## config.mk

```make
export PLATFORM = ihp-sg13g2
export DESIGN_NAME = sad_best_match_flat
export DESIGN_NICKNAME = d
export VERILOG_FILES = /design/src/rtl/sad_best_match_if.sv /design/src/rtl/sad_best_match.sv /design/src/flat_wrapper.sv
export SDC_FILE = /design/constraint.sdc
export NUM_CORES = 1
export LEC_CHECK = 0
export ABC_AREA = 1
export CAP_MARGIN = 0
export CELL_PAD_IN_SITES_DETAIL_PLACEMENT = 1
export CELL_PAD_IN_SITES_GLOBAL_PLACEMENT = 1
export CORE_ASPECT_RATIO = 0.8
export CORE_MARGIN = 24
export CORE_UTILIZATION = 50
export DETAILED_ROUTE_END_ITERATION = 10
export DONT_BUFFER_PORTS = 1
export PLACE_DENSITY_LB_ADDON = 0.1
export SLEW_MARGIN = 10
export SYNTH_ARGS = -nofsm -noshare
export SYNTH_HDL_FRONTEND = slang
export SYNTH_SLANG_ARGS = --single-unit
```

## constraint.sdc

```tcl
create_clock -name clk -period 2.4 [get_ports clk]
set_clock_uncertainty 0.1 [all_clocks]
set_input_delay 0.24 -clock clk [delete_from_list [all_inputs] [get_ports clk]]
set_output_delay 0.24 -clock clk [all_outputs]
set_load 0.1 [all_outputs]
```

## src/rtl/sad_best_match_if.sv

```systemverilog
// Handshake bundle between the search controller, the SAD datapath and the upstream controller.
// slave = search controller side, master = stimulus/upstream side.
interface sad_best_match_if #(
    parameter int WIDTH = 8,
    parameter int IDX_W = 4
);
    logic                 init;
    logic                 ack;
    logic                 sad_done;
    logic [WIDTH+4:0]     sad_value;
    logic                 sad_init;
    logic                 sad_ack;
    logic [IDX_W-1:0]     cand_idx;
    logic [WIDTH+4:0]     best_sad;
    logic [IDX_W-1:0]     best_idx;
    logic                 busy;
    logic                 done;

    modport slave (
        input  init, ack, sad_done, sad_value,
        output sad_init, sad_ack, cand_idx, best_sad, best_idx, busy, done
    );

    modport master (
        output init, ack, sad_done, sad_value,
        input  sad_init, sad_ack, cand_idx, best_sad, best_idx, busy, done
    );
endinterface

```

## src/rtl/sad_best_match.sv

```systemverilog
// Sequences N_CAND candidates through the SAD unit and tracks the minimum SAD and its index.
// Per candidate 1 + W + 1 + A cycles; stalls in WAIT/ACKW on sad_done, holds result in DONE until ack.
module sad_best_match #(
    parameter int WIDTH  = 8,
    parameter int N_CAND = 16,
    parameter int IDX_W  = 4
) (
    input  logic                 clk,
    input  logic                 rst,
    sad_best_match_if.slave      bus
);
    localparam int SW = WIDTH + 5;
    localparam logic [IDX_W-1:0] LAST_IDX = IDX_W'(N_CAND - 1);

    typedef enum logic [2:0] {
        S_IDLE = 3'd0,
        S_REQ  = 3'd1,
        S_WAIT = 3'd2,
        S_CAP  = 3'd3,
        S_ACKW = 3'd4,
        S_DONE = 3'd5
    } state_t;

    state_t            r_state;
    state_t            w_state_nxt;
    logic [IDX_W-1:0]  r_cand_idx;
    logic [IDX_W-1:0]  w_cand_nxt;
    logic [SW-1:0]     r_best_sad;
    logic [SW-1:0]     w_best_sad_nxt;
    logic [IDX_W-1:0]  r_best_idx;
    logic [IDX_W-1:0]  w_best_idx_nxt;
    logic              r_sad_init;
    logic              r_sad_ack;
    logic              r_busy;
    logic              r_done;

    always_comb begin
        w_state_nxt    = r_state;
        w_cand_nxt     = r_cand_idx;
        w_best_sad_nxt = r_best_sad;
        w_best_idx_nxt = r_best_idx;
        case (r_state)
            S_IDLE: begin
                if (bus.init) begin
                    w_state_nxt    = S_REQ;
                    w_cand_nxt     = '0;
                    w_best_sad_nxt = '1;
                    w_best_idx_nxt = '0;
                end
            end
            S_REQ:  w_state_nxt = S_WAIT;
            S_WAIT: begin
                if (bus.sad_done) w_state_nxt = S_CAP;
            end
            S_CAP: begin
                // strict compare: ties keep the earliest candidate
                if (bus.sad_value < r_best_sad) begin
                    w_best_sad_nxt = bus.sad_value;
                    w_best_idx_nxt = r_cand_idx;
                end
                w_state_nxt = S_ACKW;
            end
            S_ACKW: begin
                if (!bus.sad_done) begin
                    if (r_cand_idx == LAST_IDX) begin
                        w_state_nxt = S_DONE;
                    end else begin
                        w_cand_nxt  = r_cand_idx + IDX_W'(1);
                        w_state_nxt = S_REQ;
                    end
                end
            end
            S_DONE: begin
                if (bus.ack) w_state_nxt = S_IDLE;
            end
            default: w_state_nxt = S_IDLE;
        endcase
    end

    // Outputs are decoded from the next state so every port comes straight from a flop.
    always_ff @(posedge clk) begin
        if (rst) begin
            r_state    <= S_IDLE;
            r_cand_idx <= '0;
            r_best_sad <= '0;
            r_best_idx <= '0;
            r_sad_init <= 1'b0;
            r_sad_ack  <= 1'b0;
            r_busy     <= 1'b0;
            r_done     <= 1'b0;
        end else begin
            r_state    <= w_state_nxt;
            r_cand_idx <= w_cand_nxt;
            r_best_sad <= w_best_sad_nxt;
            r_best_idx <= w_best_idx_nxt;
            r_sad_init <= (w_state_nxt == S_REQ);
            r_sad_ack  <= (w_state_nxt == S_ACKW);
            r_busy     <= (w_state_nxt != S_IDLE) && (w_state_nxt != S_DONE);
            r_done     <= (w_state_nxt == S_DONE);
        end
    end

    assign bus.sad_init = r_sad_init;
    assign bus.sad_ack  = r_sad_ack;
    assign bus.cand_idx = r_cand_idx;
    assign bus.best_sad = r_best_sad;
    assign bus.best_idx = r_best_idx;
    assign bus.busy     = r_busy;
    assign bus.done     = r_done;
endmodule

```

## src/flat_wrapper.sv

```systemverilog
// flat-port wrapper written by rule: the top's interface ports become plain ports
module sad_best_match_flat 
#(
    parameter int WIDTH  = 8,
    parameter int N_CAND = 16,
    parameter int IDX_W  = 4
)
  (clk, rst, bus_init, bus_ack, bus_sad_done, bus_sad_value, bus_sad_init, bus_sad_ack, bus_cand_idx, bus_best_sad, bus_best_idx, bus_busy, bus_done);
  sad_best_match_if #(.WIDTH(WIDTH), .IDX_W(IDX_W)) bus_i ();
  input  logic clk;
  input  logic rst;
  input wire logic [$bits(bus_i.init)-1:0] bus_init;
  input wire logic [$bits(bus_i.ack)-1:0] bus_ack;
  input wire logic [$bits(bus_i.sad_done)-1:0] bus_sad_done;
  input wire logic [$bits(bus_i.sad_value)-1:0] bus_sad_value;
  output wire logic [$bits(bus_i.sad_init)-1:0] bus_sad_init;
  output wire logic [$bits(bus_i.sad_ack)-1:0] bus_sad_ack;
  output wire logic [$bits(bus_i.cand_idx)-1:0] bus_cand_idx;
  output wire logic [$bits(bus_i.best_sad)-1:0] bus_best_sad;
  output wire logic [$bits(bus_i.best_idx)-1:0] bus_best_idx;
  output wire logic [$bits(bus_i.busy)-1:0] bus_busy;
  output wire logic [$bits(bus_i.done)-1:0] bus_done;
  assign bus_i.init = bus_init;
  assign bus_i.ack = bus_ack;
  assign bus_i.sad_done = bus_sad_done;
  assign bus_i.sad_value = bus_sad_value;
  assign bus_sad_init = bus_i.sad_init;
  assign bus_sad_ack = bus_i.sad_ack;
  assign bus_cand_idx = bus_i.cand_idx;
  assign bus_best_sad = bus_i.best_sad;
  assign bus_best_idx = bus_i.best_idx;
  assign bus_busy = bus_i.busy;
  assign bus_done = bus_i.done;
  sad_best_match #(.WIDTH(WIDTH), .N_CAND(N_CAND), .IDX_W(IDX_W)) u_core (.clk(clk), .rst(rst), .bus(bus_i));
endmodule
```

Word-level counts from Yosys, hierarchy flattened
Cells that the tools add are included.
- bits in registers: 28
- output and inout bits: 25
- logic and storage cells: 46
- bits of input ports: 18
- order comparisons: 1
- muxes and demuxes: 15
- add/subtract/negate cells: 1
- reductions and logical operators: 7
- eq/ne operators: 14
- operators by type and width (operator ; count):
    13-bit two-way mux ; 2
    13-bit one-hot mux with 2 select lines ; 1
    3-bit one-hot mux with 6 select lines ; 1
    4-bit two-way mux ; 4
    4-bit one-hot mux with 2 select lines ; 2
    3-bit two-way mux ; 5
    13-bit less-than comparator ; 1
    3-bit equality test (second input constant) ; 4
    3-bit by 1-bit equality test with 1-bit output (second input constant) ; 2
    3-bit by 2-bit equality test with 1-bit output (second input constant) ; 2
    2-bit inequality test (second input constant) ; 3
    4-bit by 1-bit adder with 4-bit output (second input constant) ; 1
    4-bit equality test (second input constant) ; 1
    4-bit AND reduction ; 1
    2-bit nonzero test ; 2
    3-bit logical NOT ; 1
    3-bit inequality test (second input constant) ; 1
    3-bit AND reduction ; 1
    3-bit nonzero test ; 1
    2-bit by 1-bit inequality test with 1-bit output (second input constant) ; 1
    1-bit logical AND ; 1

Longest topological paths before layout
Gate-level depths: netlist of the first run.
- depth in word-level cells: 6
- gate-level depth with buffers: 18
- mapped depth without buffers: 18

Least setup slack after synthesis of the first run
OpenSTA, ideal clock, no wires.
- kind: register to register
- start point: register u_core.r_best_sad[1] (netlist: u_core.bus.best_sad[1])
- end point: register u_core.r_best_idx[1] (netlist: u_core.bus.best_idx[1])
- library setup time: 0.118 ns
- setup slack: 0.740 ns
- clock period less this slack: 1.660 ns
- stages on the path, launching flop included: 18
- path buffers: 1
- data arrival time: 1.442 ns
- data required time: 2.182 ns
- path through: dfrbpq_1 -> nor2_1 -> nor2_1 -> nand2_1 -> nand2_2 -> nand2_2 -> nand2_2 -> nand2_2 -> nand2_2 -> nand2_2 -> nand2_2 -> nand2_2 -> nand2_2 -> nand2_2 -> nand2_2 -> buf_8 -> nand2_2 -> nor2b_1
- word-level cells in the longest chain between the ends: 3
- RTL lines (element ; RTL line ; RTL):
    start: declaration ; sad_best_match.sv:28 ; logic [SW-1:0] r_best_sad;
    start signal: assignment ; sad_best_match.sv:94 ; r_best_sad <= w_best_sad_nxt;
    13-bit less-than comparator ; sad_best_match.sv:57 ; if (bus.sad_value < r_best_sad) begin
    2-bit by 1-bit inequality test with 1-bit output (no line) ; - ;
    3-bit AND reduction (no line) ; - ;
    end signal: assignment ; sad_best_match.sv:95 ; r_best_idx <= w_best_idx_nxt;
    end: declaration ; sad_best_match.sv:30 ; logic [IDX_W-1:0] r_best_idx;
No other way between the ends.
A chain may end at the register's enable or synchronous reset.

Final worst setup path of the first run
- start point: register u_core.r_best_sad[10] (netlist: u_core.bus.best_sad[10])
- end point: register u_core.r_best_idx[1] (netlist: u_core.bus.best_idx[1])
The elaborated chain is that of the path after synthesis.

==> qor.csv, run 1 <==
metric;value;unit
crit_path_start_kind;flop;
antenna_found_initial;0;
ctsHtreeMaxLevel;2;
power_density;333.9;nW/um2
ys_ff_latch;28;
ys_types;21;
first_global_vias;1515;
die_area;15840;um2
tapcell.inserted;0;
postRouteWirelength;6244;um
crit_top_cell;nand2_2;
fin_util;61.21;%
core;5552;um2
track_usage;5.606;%
cts_root_buffer;buf_4;
crit_path_end;u_core.bus.best_idx[1]$_SDFFE_PP0P_;
clock-sinks;28;
ys_warn_count;1;
antenna_left;0;
synth_top_area_share;45.49;%
relSlewSlack;80.57;%
outcome;finished clean;
cpMaxStageDelayCell;dfrbpq_1;
yosys.area.top_type;dfrbpq_1;
dr_total_vias;1451;
p_sw;0.0003235;W
grt_max_degree;9;
grt_overflow;0;
nFillCells;435;
cts.path.max_buffers;2;
wl_metal2;3354;um
cts_tree;done;
metal4_length;106;um
final_cell_mix;nand2_1 (38), inv_1 (37), nor2_1 (29);
cts_buffers;5;
r2r_setup_slack;0.71;ns
clock_latency;0.20;ns
synth.area.top_cells;dfrbpq_1 (45%), nand2_1 (9.1%), nand2_2 (7.6%);
ir_drop;0.002904;V
p_sw_share;28.51;%
rows;17;
area_delta_synth_final;12.70;%
drtIter0Drc;92;
drive_gt1_share;10.39;%
drv_slew;0;
crit_path_start;u_core.bus.best_sad[10]$_SDFFE_PP0P_;
comb_power_share;19.7;%
grt_first_pass_wirelength;9806;um
finalCriticalPeriod;1.687;ns
tns;0;ns
path_cells;inv_1 > o21ai_1 > nor4_1 > nand2_2 > nand2_2 > nand2_2 > buf_1 > nand2_2 > nor2b_1;
final_nets;299;
path_clk_slew;0.05;ns
syn_inst;230;
die_width;134.8;um
setup_violations;0;
die-height;117.5;um
rsz0062_at_grt;no;
worst_slew_pin_slew;0.4871;ns
end_kind;flop;
routed-wl-metal3;2783;um
hp-class;input pin to flop;
placement.io_buffers;0;
start_util;54.31;%
p_int;0.0008112;W
cp.arrival;1.66;ns
post-route-drc-count;0;
wl_per_cell;22.38;um
synth_seq_area_share;45.49;%
drv_fanout;0;
period_share;70.31;%
gp_congestion;0.5262;
critPathKind;flop to flop;
r2r_end;u_core.bus.best_idx[1]$_SDFFE_PP0P_;
io_pins;43;
antennaDiodeCount;0;
required;2.37;ns
postSynthAreaPerCell;13.11;um2
place_hpwl;5197;um
r2r-start;u_core.bus.best_sad[10]$_SDFFE_PP0P_;
clock.fmax;592.6;MHz
cts_resized;0;
seqPwrFrac;64.9;%
p_clk_share;15.4;%
hold_viol;0;
p_leak;111.8;nW
max_stage_delay;0.41;ns
drt_pre_antenna_iters;4;
syn-cell-area;3016;um2
maxCapViolCount;0;
final_common_cell;nand2_1;
via_per_inst;5.201;
worst-path-max-fanout;8;
rr_worst_depth;9;
## through the flow
step           hold slack, ns  worst slack (ns)  area, um2  total power (W)  instances
5_1_grt               0.03396            0.5798       3398         0.001186        279
4_1_cts               0.04590            0.7003       3398         0.001144        279
6_report              0.05556            0.7125       3398         0.001135        279
3_3_place_gp           0.1992            0.7920       3309        0.0009636        273
2_1_floorplan          0.1959            0.7402       3211        0.0009281        257
3_5_place_dp           0.2021            0.7346       3309        0.0009696        273
## layer usage
| metal | vias up | share of wire, % | global-route usage [%] |
|---|---|---|---|
| Metal5 | - | 0 | 0 |
| Metal4 | 0 | 1.7 | 0 |
| Metal3 | 21 | 45 | 8.955 |
| Metal2 | 625 | 54 | 13.96 |
| Metal1 | 805 | - | - |
## area by class of cell
type	count	area [um2]	area share, %
Clock buffer	5	72.58	2.136
Inverter	39	215.9	6.353
Timing Repair Buffer	24	183.3	5.392
Multi-Input combinational cell	155	1352	39.78
Tie cell	28	203.2	5.980
Sequential cell	28	1372	40.36
## sequential cells by signal, summed over array words and instances, names as in the netlist
signal               count
u_core.bus.busy          1
u_core.r_state           3
u_core.bus.sad_init      1
u_core.bus.done          1
u_core.bus.best_idx      4
u_core.bus.best_sad     13
u_core.bus.sad_ack       1
u_core.bus.cand_idx      4
## power groups by stage
| stage | sequential, W | clock (W) | combinational (W) |
|---|---|---|---|
| final | 0.000737 | 0.000174 | 0.000224 |
| after global routing | 0.000740 | 0.000202 | 0.000244 |
| after CTS | 0.000738 | 0.000181 | 0.000225 |
| after detailed placement | 0.000747 | 0 | 0.000223 |
| after global placement | 0.000746 | 0 | 0.000218 |
| after floorplan | 0.000820 | 0 | 0.000108 |
## repair_timing
item / 4_1_cts / 5_1_grt
hold buffers: 1 / 0
endpoints found under the hold margin: 5 / 0
setup buffers: 0 / 0
## worst max-delay path: cells and delay by family (launching register included)
family                 cells  cell delay (ns)
buffers and inverters      2             0.36
AOI/OAI and AO/OA          1             0.09
and+or+nand+nor            6             0.59
DFF                        1             0.41
## cell families after synthesis
kind of cell	Yosys count	synth area share, %
and+or+nand+nor	140	39.84
buffers and inverters	46	9.447
DFF	28	45.49
AOI/OAI and AO/OA	15	4.984
other	1	0.2407
## worst min-delay path by stage
stage / depth (start not counted) / from / to / slack (ns)
finish: 2 / rst / u_core.bus.cand_idx[0]$_SDFFE_PP0P_ / 0.06
global route: 2 / rst / u_core.bus.cand_idx[0]$_SDFFE_PP0P_ / 0.03
CTS: 2 / rst / u_core.bus.cand_idx[0]$_SDFFE_PP0P_ / 0.05
detailed placement: 1 / rst / u_core.r_state[2]$_SDFF_PP0_ / 0.20
global placement: 1 / rst / u_core.bus.sad_init$_SDFF_PP0_ / 0.20
floorplan: 1 / rst / u_core.bus.done$_SDFF_PP0_ / 0.20
## synth_stat cells
cell	n
buf_2	1
a22oi_1	8
tiehi	1
inv_2	2
nand2_2	21
nor2_1	29
nor4_1	2
buf_8	1
a21oi_1	3
nor3_1	6
nand2_1	38
nand3_1	19
nand4_1	2
dfrbpq_1	28
nand2b_1	1
and2_1	2
inv_1	37
o21ai_1	4
nor3_2	1
buf_1	5
nor2b_1	19
Note: power is estimated with default switching activity, not from simulation.
==> run 2: changes to the inputs <==
- CORE_UTILIZATION: 50 -> 42
- clock period: 2.4 -> 1.5 ns (I/O delays scaled with it)
==> run 2 against run 1 <==
Non-clock buffer count is 13 higher. Critical path depth did not move. Via count grew 5.4%. Hold slack worse by 0.016 ns. Register-to-register slack worse by 0.60 ns. Sequential power is 55% higher. Cell count increased by 5.7%. Cell area is 4.6% higher. Wire length is 7.2% higher. Critical path type unchanged. Highest routed layer unchanged.
==> qor.csv, run 2 (synthesis results as in run 1) <==
metric;value;unit;change
track_usage;5.360;%;was 5.606%
critPathKind;flop to flop;;unchanged
post-route-drc-count;0;;unchanged
gp_congestion;0.4739;;was 0.5262
cts_buffers;5;;unchanged
end_kind;flop;;unchanged
antenna_found_initial;0;;unchanged
hold_viol;0;;unchanged
crit_path_start_kind;flop;;unchanged
rows;19;;was 17
ir_drop;0.003725;V;was 0.002904 V
p_leak;181.7;nW;was 111.8 nW
area_delta_synth_final;17.87;%;was 12.70%
seqCellArea;1388;um2;was 1372 um2
io_pins;43;;unchanged
drtIter0Drc;65;;was 92
drv_fanout;0;;unchanged
placement.io_buffers;0;;unchanged
antennaDiodeCount;0;;unchanged
setup_violations;0;;unchanged
final_nets;312;;was 299
final_cell_mix;nand2_1 (38), inv_1 (37), buf_1 (35);;was nand2_1 (38), inv_1 (37), nor2_1 (29)
multiInputGateArea;1352;um2;unchanged
cts_root_buffer;buf_4;;unchanged
nFillCells;523;;was 435
first_global_vias;1609;;was 1515
clock-sinks;28;;unchanged
maxCapViolCount;0;;unchanged
final_common_cell;nand2_1;;unchanged
dr_total_vias;1530;;was 1451
finalCriticalPeriod;1.385;ns;was 1.687 ns
place_hpwl;5495;um;was 5197 um
outcome;finished clean;;unchanged
worst_slew_pin_slew;0.4787;ns;was 0.4871 ns
antenna_left;0;;unchanged
via_per_inst;5.186;;was 5.201
required;1.47;ns;was 2.37 ns
postRouteWirelength;6695;um;was 6244 um
die-height;123.8;um;was 117.5 um
holdWs;0.03947;ns;was 0.05556 ns
start_util;44.40;%;was 54.31%
drive_gt1_share;14.24;%;was 10.39%
clock.fmax;722.3;MHz;was 592.6 MHz
tapcell.inserted;0;;unchanged
clock_latency;0.20;ns;about the same
largest_register_ffs;13;;unchanged
core;6791;um2;was 5552 um2
cts.path.max_buffers;2;;unchanged
wl_per_cell;22.69;um;was 22.38 um
cp.arrival;1.35;ns;was 1.66 ns
period_share;92.30;%;was 70.31%
cts_tree;done;;unchanged
path_clk_slew;0.05;ns;about the same
placed_cell_area;3395;um2;was 3309 um2
relSlewSlack;80.91;%;was 80.57%
die_area;17670;um2;was 15840 um2
die_width;142.7;um;was 134.8 um
grt_overflow;0;;unchanged
final_area;3554;um2;was 3398 um2
grt_max_degree;9;;unchanged
hp-class;input pin to flop;;unchanged
fin_util;52.34;%;was 61.21%
drt_pre_antenna_iters;4;;unchanged
ctsHtreeMaxLevel;2;;unchanged
worst-path-max-fanout;4;;was 8
power_density;526.1;nW/um2;was 333.9 nW/um2
drv_slew;0;;unchanged
grt_first_pass_wirelength;10610;um;was 9806 um
## run 2: cell count changes in the layout (fill, tap and decap cells not counted), sizes merged
cell | before | now
buf | 28 | 44
## run 2: path summary, 6_finish.rpt
kind	startpoint	to	slack [ns]	depth (start not counted)
setup / recovery	u_core.r_state[2]$_SDFF_PP0_	u_core.bus.cand_idx[2]$_SDFFE_PP0P_	0.12	9
hold reg to reg	u_core.bus.cand_idx[3]$_SDFFE_PP0P_	u_core.bus.cand_idx[3]$_SDFFE_PP0P_	0.23	2
hold / removal	rst	u_core.bus.best_idx[0]$_SDFFE_PP0P_	0.04	3
setup reg to reg	u_core.r_state[2]$_SDFF_PP0_	u_core.bus.cand_idx[2]$_SDFFE_PP0P_	0.12	9
## run 2: worst max-delay path, stage by stage (launching register included)
cell and delay, ns:
dfrbpq_1 0.22, inv_1 0.07, nor3_1 0.13, nand2b_1 0.15, o21ai_1 0.12, inv_1 0.09
nor2_1 0.12, and2_1 0.13, nor2_1 0.04, nor3_1 0.09
## run 2: layer usage
metal | global-route usage [%] | routed length (um) | vias up
Metal3 | 8.181 | 2852 | 24
Metal2 | 13.82 | 3728 | 672
Metal5 | 0 | 0 | -
Metal1 | - | - | 834
Metal4 | 0 | 115 | 0
## run 2: area by class of cell
type,instances,area share [%]
flip-flops and latches,28,39.05
multi-input cells,155,38.03
repair buffers,37,8.474
inverters,39,6.075
tie cells,28,5.717
clock buffers,8,2.654
## run 2: timing repair
item | in CTS | in global routing
resized for setup | 0 | 5
endpoints found under the setup margin | 0 | 18
setup buffers | 0 | 4
hold endpoints to repair | 6 | 0
hold buffers | 1 | 0
## run 2: stage by stage
stage,setup TNS (ns),std cells,worst slack (ns),total power [W]
after global placement,0,282,0.1330,0.001563
after detailed placement,0,282,0.08773,0.001569
final,0,295,0.1155,0.001870
after global routing,-0.03584,295,-0.03584,0.001955
after CTS,0,291,0.06562,0.001884
after floorplan,0,257,0.01461,0.001493
## run 2: power by group
part	total (W)	internal, W	switching (W)
logic	0.000419	0.0000999	0.000319
clock network	0.000313	0.000146	0.000166
registers	0.00114	0.00109	0.0000481
total	0.00187	0.00134	0.000534
==> run 3: changes to the inputs <==
- clock period: 1.5 -> 1.2 ns (I/O delays scaled with it)
==> run 3 against run 2 <==
The flow now finishes with violations (setup timing). Critical path depth rose by 8. Flip-flop and latch count did not move. Via count rose by 3.5%. Largest cell class is now multi-input gates. Clock power rose by 25%. Setup slack got worse by 0.25 ns.
==> qor.csv, run 3 (synthesis results as in run 1) <==
metric;value;unit;change
fin_util;56.67;%;was 52.34%
postRouteWirelength;7078;um;was 6695 um
die-height;123.8;um;unchanged
maxCapViolCount;0;;unchanged
start_util;44.40;%;unchanged
drv_fanout;0;;unchanged
hp-class;input pin to flop;;unchanged
ir_drop;0.004354;V;was 0.003725 V
grt_overflow;0;;unchanged
antennaDiodeCount;0;;unchanged
worst-path-max-fanout;7;;was 4
path_clk_slew;0.05;ns;about the same
fin_ws;-0.1368;ns;was 0.1155 ns
ctsHtreeMaxLevel;2;;unchanged
first_global_vias;1657;;was 1609
io_pins;43;;unchanged
end_kind;flop;;unchanged
post-route-drc-count;0;;unchanged
crit_path_start_kind;flop;;unchanged
core;6791;um2;unchanged
hold_viol;0;;unchanged
cts_buffers;5;;unchanged
cts_root_buffer;buf_4;;unchanged
die_area;17670;um2;unchanged
grt_first_pass_wirelength;10560;um;was 10610 um
die_width;142.7;um;unchanged
required;1.18;ns;was 1.47 ns
drive_gt1_share;24.92;%;was 14.24%
outcome;finished with violations;;was finished clean
clock_latency;0.20;ns;about the same
wl_per_cell;22.33;um;was 22.69 um
antenna_left;0;;unchanged
clock.fmax;748.0;MHz;was 722.3 MHz
r2r_setup_slack;-0.14;ns;was 0.12 ns
gp_congestion;0.4727;;was 0.4739
drt_pre_antenna_iters;4;;unchanged
clock-sinks;28;;unchanged
cts.path.max_buffers;2;;unchanged
rows;19;;unchanged
rsz0062_at_grt;yes;;
worst_slew_pin_slew;0.4499;ns;was 0.4787 ns
final_cell_mix;buf_1 (49), inv_1 (35), nand2_1 (31);;was nand2_1 (38), inv_1 (37), buf_1 (35)
place_hpwl;5546;um;was 5495 um
period_share;111.4;%;was 92.30%
cts_tree;done;;unchanged
area_delta_synth_final;27.62;%;was 17.87%
placement.io_buffers;0;;unchanged
antenna_found_initial;0;;unchanged
relSlewSlack;82.06;%;was 80.91%
final_common_cell;buf_1;;was nand2_1
critPathKind;flop to flop;;unchanged
cp.arrival;1.31;ns;was 1.35 ns
tapcell.inserted;0;;unchanged
drv_slew;0;;unchanged
grt_max_degree;9;;unchanged
final_nets;334;;was 312
via_per_inst;4.997;;was 5.186
dr_total_vias;1584;;was 1530
violations;setup timing;;
largest_register_ffs;13;;unchanged
holdWs;0.02138;ns;was 0.03947 ns
track_usage;5.280;%;was 5.360%
setup_violations;18;;was 0
drtIter0Drc;80;;was 65
p_leak;163.6;nW;was 181.7 nW
finalCriticalPeriod;1.337;ns;was 1.385 ns
power_density;623.8;nW/um2;was 526.1 nW/um2
-- run 3: cell types whose count changed in the layout (fill, tap and decap cells not counted), sizes merged --
cell  previous run  this run
buf             44        66
-- run 3: timing repair --
action	in CTS	in global routing
endpoints found under the setup margin	20	23
resized for setup	9	15
endpoints found under the hold margin	6	0
gates cloned	0	0
pin swaps	1	6
hold buffers	1	0
setup buffers	2	4
-- run 3: final timing paths --
path | start | to | cells past startpoint
worst max-delay path | u_core.bus.best_sad[1]$_SDFFE_PP0P_ | u_core.bus.best_idx[2]$_SDFFE_PP0P_ | 17
worst min-delay path | bus_sad_value[4] | u_core.bus.best_sad[4]$_SDFFE_PP0P_ | 3
worst min register to register | u_core.bus.cand_idx[3]$_SDFFE_PP0P_ | u_core.bus.cand_idx[3]$_SDFFE_PP0P_ | 2
worst max register to register | u_core.bus.best_sad[1]$_SDFFE_PP0P_ | u_core.bus.best_idx[2]$_SDFFE_PP0P_ | 17
-- run 3: layout make-up --
type	count	area [um2]
Tie cell	28	203.2
Multi-Input combinational cell	155	1441
Fill cell	532	2943
Sequential cell	28	1397
Timing Repair Buffer	59	493.5
Clock buffer	8	94.35
Inverter	39	219.5
-- run 3: routing by layer --
layer   vias up  wire length, um  track usage, %
Metal2      701             3973           12.98
Metal5        -                0               0
Metal1      876                -               -
Metal4        0               31               0
Metal3        7             3074           8.567
-- run 3: metrics by stage --
step	setup TNS [ns]	std cells	setup slack (ns)	total power (W)	area, um2
after floorplan	-3.940	257	-0.2656	0.001869	3246
after global placement	-1.277	302	-0.1026	0.001995	3603
after detailed placement	-1.740	302	-0.1211	0.002001	3603
after CTS	-2.072	313	-0.1339	0.002399	3765
after global routing	-3.972	317	-0.2376	0.002505	3848
final	-1.873	317	-0.1368	0.002401	3848
-- run 3: worst max-delay path: stages, from the launching register on --
cell	delay, ns
dfrbpq_2	0.21
nor2_2	0.05
nor2_1	0.04
nand2_1	0.04
nand2_2	0.05
nand2_2	0.03
nand2_2	0.04
nand2_2	0.03
nand2_2	0.05
nand2_2	0.04
nand2_2	0.04
nand2_2	0.03
nand2_2	0.04
nand2_2	0.06
nand2_2	0.10
buf_8	0.12
nand2_2	0.03
nor2b_2	0.11
-- run 3: power by group --
group	internal, W	switching (W)
clock	0.000183	0.000209
combinational	0.000165	0.000418
sequential	0.00136	0.0000620
total	0.00171	0.000689
